`config.mk`:
```
export PLATFORM = ihp-sg13g2
export DESIGN_NAME = fsub_pipe_flat
export DESIGN_NICKNAME = d
export VERILOG_FILES = /design/src/rtl/fp_pkg.sv /design/src/rtl/fsub_pipe_if.sv /design/src/rtl/lzc27.sv /design/src/rtl/fsub_pipe.sv /design/src/flat_wrapper.sv
export SDC_FILE = /design/constraint.sdc
export NUM_CORES = 1
export LEC_CHECK = 0
export BUFFER_PORTS_ARGS = -buffer_cell sg13g2_buf_2
export CORE_UTILIZATION = 55
export CTS_CLUSTER_SIZE = 5
export DETAILED_ROUTE_END_ITERATION = 16
export PLACE_DENSITY = 0.73
export SKIP_LAST_GASP = 1
export SLEW_MARGIN = 10
export SYNTH_ARGS = -nofsm -noshare
export SYNTH_HDL_FRONTEND = slang
export SYNTH_SLANG_ARGS = --single-unit
```
`constraint.sdc`:
```
create_clock -name clk -period 4.2 [get_ports clk]
set_clock_uncertainty 0.15 [all_clocks]
set_input_delay 0.42 -clock clk [delete_from_list [all_inputs] [get_ports clk]]
set_output_delay 0.42 -clock clk [all_outputs]
set_load 0.005 [all_outputs]
```
`src/rtl/fp_pkg.sv`:
```
// Shared single-precision types, constants and inter-stage payloads for the FPU datapath.
package fp_pkg;

   typedef struct packed {
      logic        sign;
      logic [7:0]  exp;
      logic [22:0] man;
   } fp32_t;

   localparam logic [31:0] FP_QNAN    = 32'h7FC00000;
   localparam logic [7:0]  FP_EXP_MAX = 8'hFF;
   localparam int          FP_BIAS    = 127;

   // S1 -> S2: primary/secondary significands as {hidden, man[22:0], guard, round, sticky}
   typedef struct packed {
      logic        sign;
      logic [7:0]  exp;
      logic [26:0] ma;
      logic [26:0] mb;
      logic        sub;
      logic        zsign;
      logic        spec;
      logic [31:0] spec_val;
   } s12_t;

   // S2 -> S3: raw magnitude sum (bit 27 is the carry) and its leading-zero count
   typedef struct packed {
      logic        sign;
      logic [7:0]  exp;
      logic [27:0] sum;
      logic [4:0]  lzc;
      logic        zsign;
      logic        spec;
      logic [31:0] spec_val;
   } s23_t;

endpackage

```
`src/rtl/fsub_pipe_if.sv`:
```
// Operand/result handshake bundle for the pipelined subtractor.
interface fsub_pipe_if;
   logic        in_valid;
   logic        in_ready;
   logic [31:0] x1;
   logic [31:0] x2;
   logic        out_valid;
   logic        out_ready;
   logic [31:0] y;
   logic        ovf;

   modport master (
      output in_valid, x1, x2, out_ready,
      input  in_ready, out_valid, y, ovf
   );

   modport slave (
      input  in_valid, x1, x2, out_ready,
      output in_ready, out_valid, y, ovf
   );
endinterface

```
`src/rtl/lzc27.sv`:
```
// Combinational leading-zero counter over 27 bits; returns 27 for an all-zero input.
module lzc27 (
   input  logic [26:0] d,
   output logic [4:0]  cnt
);
   // the highest set bit is the last one to write the count
   always_comb begin
      cnt = 5'd27;
      for (int i = 0; i < 27; i++) begin
         if (d[i]) cnt = 5'(26 - i);
      end
   end
endmodule

```
`src/rtl/fsub_pipe.sv`:
```
// Three-stage IEEE single-precision subtractor y = x1 - x2, RNE rounding, subnormals flushed.
module fsub_pipe
   import fp_pkg::*;
(
   input logic        clk,
   input logic        rst,
   fsub_pipe_if.slave bus
);
   logic        v1, v2, v3;
   logic        ld1, ld2, ld3;
   s12_t        s12_d, s12_q;
   s23_t        s23_d, s23_q;
   logic [31:0] y_d, y_q;
   logic        ovf_d, ovf_q;

   // a stage loads when it is empty or its successor is taking its contents
   assign ld3 = !v3 || bus.out_ready;
   assign ld2 = !v2 || ld3;
   assign ld1 = !v1 || ld2;

   assign bus.in_ready  = ld1;
   assign bus.out_valid = v3;
   assign bus.y         = y_q;
   assign bus.ovf       = ovf_q;

   // ---------------- S1: unpack, specials, swap, align ----------------
   fp32_t       a, b;
   logic        sb;
   logic        a_zero, b_zero, a_nan, b_nan, a_inf, b_inf;
   logic [30:0] ka, kb;
   logic        swap;
   logic [23:0] ma24, mb24, mp, ms;
   logic [7:0]  ep, es, diff;
   logic [4:0]  sh;
   logic [57:0] wide;

   assign a      = fp32_t'(bus.x1);
   assign b      = fp32_t'(bus.x2);
   assign sb     = ~b.sign;
   assign a_zero = (a.exp == 8'd0);
   assign b_zero = (b.exp == 8'd0);
   assign a_nan  = (a.exp == FP_EXP_MAX) && (a.man != 23'd0);
   assign b_nan  = (b.exp == FP_EXP_MAX) && (b.man != 23'd0);
   assign a_inf  = (a.exp == FP_EXP_MAX) && (a.man == 23'd0);
   assign b_inf  = (b.exp == FP_EXP_MAX) && (b.man == 23'd0);
   assign ka     = a_zero ? 31'd0 : {a.exp, a.man};
   assign kb     = b_zero ? 31'd0 : {b.exp, b.man};
   assign swap   = (kb > ka);
   assign ma24   = a_zero ? 24'd0 : {1'b1, a.man};
   assign mb24   = b_zero ? 24'd0 : {1'b1, b.man};
   assign mp     = swap ? mb24 : ma24;
   assign ms     = swap ? ma24 : mb24;
   assign ep     = swap ? b.exp : a.exp;
   assign es     = swap ? a.exp : b.exp;
   assign diff   = ep - es;
   assign sh     = (diff > 8'd31) ? 5'd31 : diff[4:0];
   // the low 31 bits catch everything shifted below the sticky position
   assign wide   = {ms, 3'b000, 31'd0} >> sh;

   // build the S1 payload, specials resolved up front
   always_comb begin
      s12_d       = '0;
      s12_d.sign  = swap ? sb : a.sign;
      s12_d.exp   = ep;
      s12_d.ma    = {mp, 3'b000};
      s12_d.mb    = wide[57:31] | {26'd0, |wide[30:0]};
      s12_d.sub   = a.sign ^ sb;
      s12_d.zsign = a.sign & sb;
      s12_d.spec  = a_nan | b_nan | a_inf | b_inf;
      if (a_nan || b_nan || (a_inf && b_inf && (a.sign == b.sign)))
         s12_d.spec_val = FP_QNAN;
      else if (a_inf)
         s12_d.spec_val = {a.sign, FP_EXP_MAX, 23'd0};
      else
         s12_d.spec_val = {sb, FP_EXP_MAX, 23'd0};
   end

   // ---------------- S2: magnitude add/sub, leading-zero count ----------------
   logic [27:0] sum;
   logic [4:0]  lzc;

   // primary magnitude is never smaller than the aligned secondary, so no negative sums
   assign sum = s12_q.sub ? ({1'b0, s12_q.ma} - {1'b0, s12_q.mb})
                          : ({1'b0, s12_q.ma} + {1'b0, s12_q.mb});

   lzc27 u_lzc (
      .d   (sum[26:0]),
      .cnt (lzc)
   );

   // forward S2 results into the S3 payload
   always_comb begin
      s23_d          = '0;
      s23_d.sign     = s12_q.sign;
      s23_d.exp      = s12_q.exp;
      s23_d.sum      = sum;
      s23_d.lzc      = lzc;
      s23_d.zsign    = s12_q.zsign;
      s23_d.spec     = s12_q.spec;
      s23_d.spec_val = s12_q.spec_val;
   end

   // ---------------- S3: normalize, round, pack ----------------
   logic [26:0] nm;
   logic [9:0]  e_n, e_r;
   logic        rnd;
   logic [24:0] rm;
   logic [22:0] man_r;

   // exponents carried in 10 bits so underflow shows up in bit 9
   always_comb begin
      if (s23_q.sum[27]) begin
         nm  = {s23_q.sum[27:2], s23_q.sum[1] | s23_q.sum[0]};
         e_n = {2'b00, s23_q.exp} + 10'd1;
      end else begin
         nm  = s23_q.sum[26:0] << s23_q.lzc;
         e_n = {2'b00, s23_q.exp} - {5'd0, s23_q.lzc};
      end
      rnd   = nm[2] & (nm[1] | nm[0] | nm[3]);
      rm    = {1'b0, nm[26:3]} + {24'd0, rnd};
      e_r   = rm[24] ? (e_n + 10'd1) : e_n;
      man_r = rm[24] ? rm[23:1] : rm[22:0];
      ovf_d = 1'b0;
      if (s23_q.spec)
         y_d = s23_q.spec_val;
      else if (s23_q.sum == 28'd0)
         y_d = {s23_q.zsign, 31'd0};
      else if (e_n[9] || (e_n == 10'd0))
         y_d = {s23_q.sign, 31'd0};
      else if (e_r >= 10'd255) begin
         y_d   = {s23_q.sign, FP_EXP_MAX, 23'd0};
         ovf_d = 1'b1;
      end else
         y_d = {s23_q.sign, e_r[7:0], man_r};
   end

   // stage valid bits; reset drops anything in flight
   always_ff @(posedge clk or posedge rst) begin
      if (rst) begin
         v1 <= 1'b0;
         v2 <= 1'b0;
         v3 <= 1'b0;
      end else begin
         if (ld1) v1 <= bus.in_valid;
         if (ld2) v2 <= v1;
         if (ld3) v3 <= v2;
      end
   end

   // stage payloads and output registers; only overwritten by a real item
   always_ff @(posedge clk or posedge rst) begin
      if (rst) begin
         s12_q <= '0;
         s23_q <= '0;
         y_q   <= 32'd0;
         ovf_q <= 1'b0;
      end else begin
         if (ld1 && bus.in_valid) s12_q <= s12_d;
         if (ld2 && v1)           s23_q <= s23_d;
         if (ld3 && v2) begin
            y_q   <= y_d;
            ovf_q <= ovf_d;
         end
      end
   end

endmodule
```
`src/flat_wrapper.sv`:
```
// flat-port wrapper written by rule: the top's interface ports become plain ports
module fsub_pipe_flat import fp_pkg::*;
  (clk, rst, bus_in_valid, bus_x1, bus_x2, bus_out_ready, bus_in_ready, bus_out_valid, bus_y, bus_ovf);
  fsub_pipe_if bus_i ();
  input logic clk;
  input logic rst;
  input wire logic [$bits(bus_i.in_valid)-1:0] bus_in_valid;
  input wire logic [$bits(bus_i.x1)-1:0] bus_x1;
  input wire logic [$bits(bus_i.x2)-1:0] bus_x2;
  input wire logic [$bits(bus_i.out_ready)-1:0] bus_out_ready;
  output wire logic [$bits(bus_i.in_ready)-1:0] bus_in_ready;
  output wire logic [$bits(bus_i.out_valid)-1:0] bus_out_valid;
  output wire logic [$bits(bus_i.y)-1:0] bus_y;
  output wire logic [$bits(bus_i.ovf)-1:0] bus_ovf;
  assign bus_i.in_valid = bus_in_valid;
  assign bus_i.x1 = bus_x1;
  assign bus_i.x2 = bus_x2;
  assign bus_i.out_ready = bus_out_ready;
  assign bus_in_ready = bus_i.in_ready;
  assign bus_out_valid = bus_i.out_valid;
  assign bus_y = bus_i.y;
  assign bus_ovf = bus_i.ovf;
  fsub_pipe u_core (.clk(clk), .rst(rst), .bus(bus_i));
endmodule
```
After elaboration in Yosys (flattened, before gate mapping)
Cells that the tools add are included.
{ "word_totals": {"reg_bits": 207, "output_inout_bits": 35, "word_cells": 125, "input_bits": 68} }
{ "classes": {"mux": 52, "magnitude_cmp": 3, "n_shift": 2, "n_bitwise": 11, "reduce_logical": 27, "n_eq_ne": 3, "n_addsub": 7} }
{ "ops": {"columns": ["operator", "count"], "rows": [
  ["2-to-1 mux 5 bit", 27],
  ["2-to-1 mux 32 bit", 4],
  ["2-to-1 mux 31 bit", 4],
  ["2-to-1 mux 24 bit", 4],
  ["right shift 58 x 5 -> 58 bit", 1],
  ["zero test 23 bit", 2],
  ["nonzero test 23 bit", 2],
  ["> comparator 31 bit", 1],
  ["OR reduction 31 bit", 1],
  ["adder 27 x 27 -> 28 bit", 1],
  ["zero test 28 bit", 1],
  ["2-to-1 mux 28 bit", 1],
  ["subtractor 27 x 27 -> 28 bit", 1],
  ["2-to-1 mux 27 bit", 1],
  ["bitwise OR 27 x 1 -> 27 bit", 1],
  ["left shift 27 x 5 -> 27 bit", 1],
  ["adder 24 x 1 -> 25 bit", 1],
  ["2-to-1 mux 23 bit", 1],
  ["2-to-1 mux 10 bit", 2],
  ["== test 8 bit, second input constant", 2],
  ["zero test 8 bit", 2],
  ["2-to-1 mux 8 bit", 2],
  ["adder 10 x 1 -> 10 bit, second input constant", 1],
  ["greater-or-equal comparator 10 x 8 -> 1 bit, second input constant", 1],
  ["14 further kinds", 40]
]} }

Logic depth before layout (Yosys ltp)
{ "logic_depth": {"word_depth": 29, "depth_mapped": 30, "depth_no_buf": 18} }

Cells and area by module
Synthesis repeated with hierarchy kept, for this count alone.
{ "hier_totals": {"hier_cells": 2085, "hier_area_um2": 27264.2} }
{ "modules_own_cells": {"columns": ["module", "cells_per_inst", "instances", "area_per_inst_um2", "seq_area_each_um2"], "rows": [
  ["fsub_pipe", 2027, 1, 26721.7, 7299.3],
  ["lzc27", 58, 1, 542.5, 0.0]
]} }

Worst setup path after synthesis
OpenSTA, ideal clock, no wires.
{ "synth_path": {"path_type": "in2reg", "startpoint": "input port bus_x1[30]", "endpoint": "register u_core.s12_q[35] (netlist bit)", "cell_stages": 27, "required_time_ns": 3.926, "path_buffers": 9, "path_slack_ns": 0.502, "t_arrival_ns": 3.424, "setup_time_ns": 0.124, "cell_sequence": "buf_8 or4_1 buf_4 buf_16 o21ai_1 buf_4 or2_1 nand4_1 nor4_2 nand3_1 or3_1 buf_4 a21o_1 buf_4 a221oi_1 nor3_2 buf_4 buf_16 buf_16 mux2_2 a221oi_1 a21oi_2 a221oi_1 a21o_1 nand4_1 nor4_2 o21ai_1"} }
{ "synth_between": {"elab_chain_cells": 10, "elab_cells_between_ends": 13, "cone_classes": "1 x add/sub; 2 x order compare; 1 x shift; 6 x mux; 1 x bitwise; 2 x reduce/logical"} }
{ "synth_rtl": {"columns": ["element", "line_no", "text"], "rows": [
  ["from (decl)", "flat_wrapper.sv:8", "input wire logic [$bits(bus_i.x1)-1:0] bus_x1;"],
  ["zero test 8 bit", "fsub_pipe.sv:40", "assign a_zero = (a.exp == 8'd0);"],
  ["2-to-1 mux 31 bit", "fsub_pipe.sv:46", "assign ka = a_zero ? 31'd0 : {a.exp, a.man};"],
  ["> comparator 31 bit", "fsub_pipe.sv:48", "assign swap = (kb > ka);"],
  ["2-to-1 mux 8 bit, on equally long branches", "fsub_pipe.sv:53, fsub_pipe.sv:54", null],
  ["subtractor 8 bit", "fsub_pipe.sv:55", "assign diff = ep - es;"],
  ["> comparator 8 x 5 -> 1 bit", "fsub_pipe.sv:56", "assign sh = (diff > 8'd31) ? 5'd31 : diff[4:0];"],
  ["2-to-1 mux 5 bit", "fsub_pipe.sv:56", null],
  ["right shift 58 x 5 -> 58 bit *", "fsub_pipe.sv:58", "assign wide = {ms, 3'b000, 31'd0} >> sh;"],
  ["OR reduction 31 bit", "fsub_pipe.sv:66", "s12_d.mb = wide[57:31] | {26'd0, |wide[30:0]};"],
  ["bitwise OR 27 x 1 -> 27 bit *", "fsub_pipe.sv:66", null],
  ["to (signal assigned)", "fsub_pipe.sv:153", "s12_q <= '0;"],
  ["to (signal assigned)", "fsub_pipe.sv:158", "if (ld1 && bus.in_valid) s12_q <= s12_d;"],
  ["to (decl)", "fsub_pipe.sv:11", "s12_t s12_d, s12_q;"]
]} }
Mark *: on every way between the ends. The rest lies on a longest branch, timed or not.
A chain may end at the register's enable or synchronous reset.

Worst setup path after layout
{ "layout_path": {"startpoint": "input port bus_x2[30]", "endpoint": "register u_core.s12_q[35] (netlist bit)"} }
{ "layout_between": {"elab_chain_cells": 10, "elab_cells_between_ends": 13, "cone_classes": "1 x add/sub; 2 x order compare; 1 x shift; 6 x mux; 1 x bitwise; 2 x reduce/logical"} }
{ "layout_rtl": {"columns": ["element", "line_no", "text"], "rows": [
  ["from (decl)", "flat_wrapper.sv:9", "input wire logic [$bits(bus_i.x2)-1:0] bus_x2;"],
  ["zero test 8 bit", "fsub_pipe.sv:41", "assign b_zero = (b.exp == 8'd0);"],
  ["2-to-1 mux 31 bit", "fsub_pipe.sv:47", "assign kb = b_zero ? 31'd0 : {b.exp, b.man};"],
  ["> comparator 31 bit", "fsub_pipe.sv:48", null],
  ["2-to-1 mux 8 bit, on equally long branches", "fsub_pipe.sv:53, fsub_pipe.sv:54", null],
  ["subtractor 8 bit", "fsub_pipe.sv:55", null],
  ["> comparator 8 x 5 -> 1 bit", "fsub_pipe.sv:56", null],
  ["2-to-1 mux 5 bit", "fsub_pipe.sv:56", null],
  ["right shift 58 x 5 -> 58 bit *", "fsub_pipe.sv:58", null],
  ["OR reduction 31 bit", "fsub_pipe.sv:66", null],
  ["bitwise OR 27 x 1 -> 27 bit *", "fsub_pipe.sv:66", null]
]} }
Marks and branches as above.

==> impl_metrics.env <==
export IMPL_worstSetupStartpointType="input pin"
export IMPL_maxCapViolCount=0
export IMPL_cts_root_buffer="buf_8"
export IMPL_finalSetupViolCount=0
export IMPL_synth_ff_latch_count=149
export IMPL_ys_types=41
export IMPL_status="finished with violations"
export IMPL_max_freq_mhz=254.4
export IMPL_synth_top_area_share_pct=25.80
export IMPL_core_um2=50530
export IMPL_r2r_end="u_core.bus.y[0]$_DFFE_PP0P_"
export IMPL_syn2layout_area_growth_pct=4.694
export IMPL_rr_startpoint="u_core.s23_q[34]$_DFFE_PP0P_"
export IMPL_first_pass_iters=5
export IMPL_r2r_slack_ps=380
export IMPL_htree_num_levels=5
export IMPL_layout_min_cycle_time_ps=3931
export IMPL_cts_sinks=149
export IMPL_drive_gt1_share_pct=8.591
export IMPL_synth_area_top_cells="dfrbpq_1 26%, mux2_1 11%, o21ai_1 8.6%"
export IMPL_postSynthAreaPerCell_um2=13.20
export IMPL_place_gp_congestion=0.5669
export IMPL_ant_nets=0
export IMPL_postCtsHoldBufs=0
export IMPL_fillers=2835
export IMPL_grt_max_degree=17
export IMPL_wl_um=61370
export IMPL_die_area_um2=68550
export IMPL_worstPathArrival_ps=4020
export IMPL_hold_start="bus_in_valid"
export IMPL_vias=15501
export IMPL_cp_required_ps=4290
export IMPL_clockBufferDepth=3
export IMPL_grt_pass1_wl_um=97570
export IMPL_synthFlopType="dfrbpq_1"
export IMPL_ff2ff_path_depth=20
export IMPL_worst_setup_path_type="input pin to flop"
export IMPL_num_io_pins=103
export IMPL_rsz0062_at_grt="no"
export IMPL_antenna_cells=0
export IMPL_cp_max_fo=8
export IMPL_ir_drop_mv=4.719
export IMPL_drv_fanout=1
export IMPL_path_clk_slew_ps=30
export IMPL_powerDensity_nw_per_um2=214.7
export IMPL_period_share_pct=93.60
export IMPL_maxSlewViolCount=0
export IMPL_start_util_pct=56.00
export IMPL_via_per_inst=6.936
export IMPL_antenna_found_initial=0
export IMPL_num_tap_cells=0
export IMPL_grt_pass1_vias=15066
export IMPL_cp_cell_sequence="buf_2, nor4_2, buf_1, a21oi_1, a22oi_1, nand4_1, nor4_2, nand3_1, or3_1, a221oi_1, a221oi_1, nor3_2, buf_2, buf_1, mux4_1, mux4_1, nor2_1, a221oi_1, and2_1, nand4_1, nor4_2, o21ai_1"
export IMPL_cts_inserted_buffers=49
export IMPL_drt_iter0_markers=1169
export IMPL_tightest_slew_ps=378.5
export IMPL_endpoint_kind="flop"
export IMPL_drc_errors=0
export IMPL_dieWidth_um=261.8
export IMPL_hold_path_depth=2
export IMPL_nets=2294
export IMPL_fp_row_count=59
export IMPL_synth_fp_nets=2211
export IMPL_final_hold_viol_count=0
export IMPL_power_leakage_uw=1.459
export IMPL_yosysTopAreaCell="dfrbpq_1"
export IMPL_portBuffers=102
export IMPL_syn_inst=2143
export IMPL_dp_slack_ps=2.926
export IMPL_fp_dieH_um=261.8
export IMPL_slew_headroom_pct=84.91
export IMPL_grtUsageTotal_pct=11.58
export IMPL_cp_slowest_cell="nor4_2"
export IMPL_failed_checks="fanout limit"
export IMPL_crit_path_max_incr_delay_ps=300
export IMPL_clkLatencyLatePin_ps=370
export IMPL_cts_tree="built"
export IMPL_yosysSeqAreaShare_pct=25.80
export IMPL_design_area_um2=29620
export IMPL_dp_hpwl_um=49940
export IMPL_hold_path_class="input pin to flop"
export IMPL_dpl_cell_area_um2=28040
export IMPL_setup_slack_ps=268.9
export IMPL_fin_tns_setup_ps=0
export IMPL_wl_per_cell_um=27.46
export IMPL_whs_endpoint="u_core.v1$_DFFE_PP0P_"
export IMPL_yosysWarnings=1
export IMPL_syn_area_um2=28300
export IMPL_overflow=0
[cells by family (layout without fill, tap and decap cells)]
family | count (synthesis) | in the layout | synth area share, %
AOI/OAI and AO/OA | 518 | 518 | 18.25
xor gates and xnor gates | 84 | 84 | 4.309
buffers and inverters | 397 | 489 | 12.17
DFF | 149 | 149 | 25.80
muxes | 200 | 200 | 15.16
and+or+nand+nor | 795 | 795 | 24.32
[metal layers]
layer	track usage, %	vias to the layer above	wire length [um]
Metal1	-	7670	-
Metal2	28.71	7174	30420
Metal3	18.41	653	27410
Metal4	0.2324	4	3496
Metal5	0	-	42
[cell usage in the layout, fill, tap and decap left out, types with 21 or more instances in the layout]
cell type | synthesis | final
a21o_1 | 21 | 21
a21oi_1 | 119 | 119
a221oi_1 | 49 | 49
a22oi_1 | 59 | 59
and2_1 | 35 | 35
buf_1 | 203 | 214
buf_2 | 43 | 117
buf_8 | 17 | 36
dfrbpq_1 | 149 | 149
inv_1 | 94 | 104
mux2_1 | 166 | 166
mux4_1 | 33 | 33
nand2_1 | 257 | 257
nand2b_1 | 63 | 63
nand3_1 | 48 | 48
nand4_1 | 27 | 27
nor2_1 | 158 | 158
nor2b_1 | 42 | 42
nor3_1 | 45 | 45
nor4_1 | 30 | 30
o21ai_1 | 267 | 267
or2_1 | 30 | 30
xnor2_1 | 48 | 48
xor2_1 | 36 | 36
[through the flow]
stage          cells  power [uW]  hold slack, ps  utilization [%]
3_5_place_dp    2173        4695           124.8            55.49
4_1_cts         2233        6354           30.04            58.59
6_report        2235        6361           72.88            58.63
2_1_floorplan   2143        4231           111.2                -
3_3_place_gp    2173        4644           120.3            55.49
5_1_grt         2235        6689           45.95            58.63
[sequential cells by signal, indices dropped and copies added, names as in the netlist]
| signal | count |
|---|---|
| u_core.bus.out_valid | 1 |
| u_core.bus.ovf | 1 |
| u_core.bus.y | 32 |
| u_core.s12_q | 66 |
| u_core.s23_q | 47 |
| u_core.v1 | 1 |
| u_core.v2 | 1 |
[what timing repair did]
item / CTS / global route
setup endpoints to repair: 0 / 15
setup buffers: 0 / 2
gates resized for setup: 0 / 2
[worst max-delay path by stage]
stage / slack [ps] / start / end / cells after the start
after floorplan: 500 / bus_x1[30] / u_core.s12_q[35]$_DFFE_PP0P_ / 27
after global placement: 160 / bus_x2[30] / u_core.s12_q[35]$_DFFE_PP0P_ / 21
after detailed placement: 3 / bus_x2[30] / u_core.s12_q[35]$_DFFE_PP0P_ / 22
after CTS: 250 / u_core.s23_q[34]$_DFFE_PP0P_ / u_core.bus.y[4]$_DFFE_PP0P_ / 19
after global routing: 60 / u_core.s23_q[34]$_DFFE_PP0P_ / u_core.bus.y[4]$_DFFE_PP0P_ / 20
final: 270 / bus_x2[30] / u_core.s12_q[35]$_DFFE_PP0P_ / 22
[critical path: cells and delay by family]
kind	cells	cell delay (ps)
simple gates	10	1610
compound gates	6	850
buf+inv	4	710
mux	2	420
[synth_stat cells (all sizes together), types with 49 or more instances]
| cell type | number |
|---|---|
| nor2 | 160 |
| nand2 | 259 |
| mux2 | 167 |
| a221oi | 49 |
| inv | 95 |
| nand2b | 64 |
| dfrbpq | 149 |
| buf | 302 |
| a22oi | 59 |
| a21oi | 122 |
| o21ai | 267 |
[layout make-up]
class / instances / area (um^2) / share of cell area [%]
multi-input cells: 1597 / 17550 / 59.26
flip-flops and latches: 149 / 7299 / 24.64
repair buffers: 334 / 2685 / 9.065
clock buffers: 49 / 1504 / 5.077
inverters: 95 / 520.7 / 1.758
clock inverters: 11 / 59.88 / 0.2021
[power breakdown]
part	total [uW]	internal, uW	switching [uW]
clock	1650	1140	510
combinational	2090	959	1130
sequential	2630	2380	249
Power figures use the tool's default switching activity.
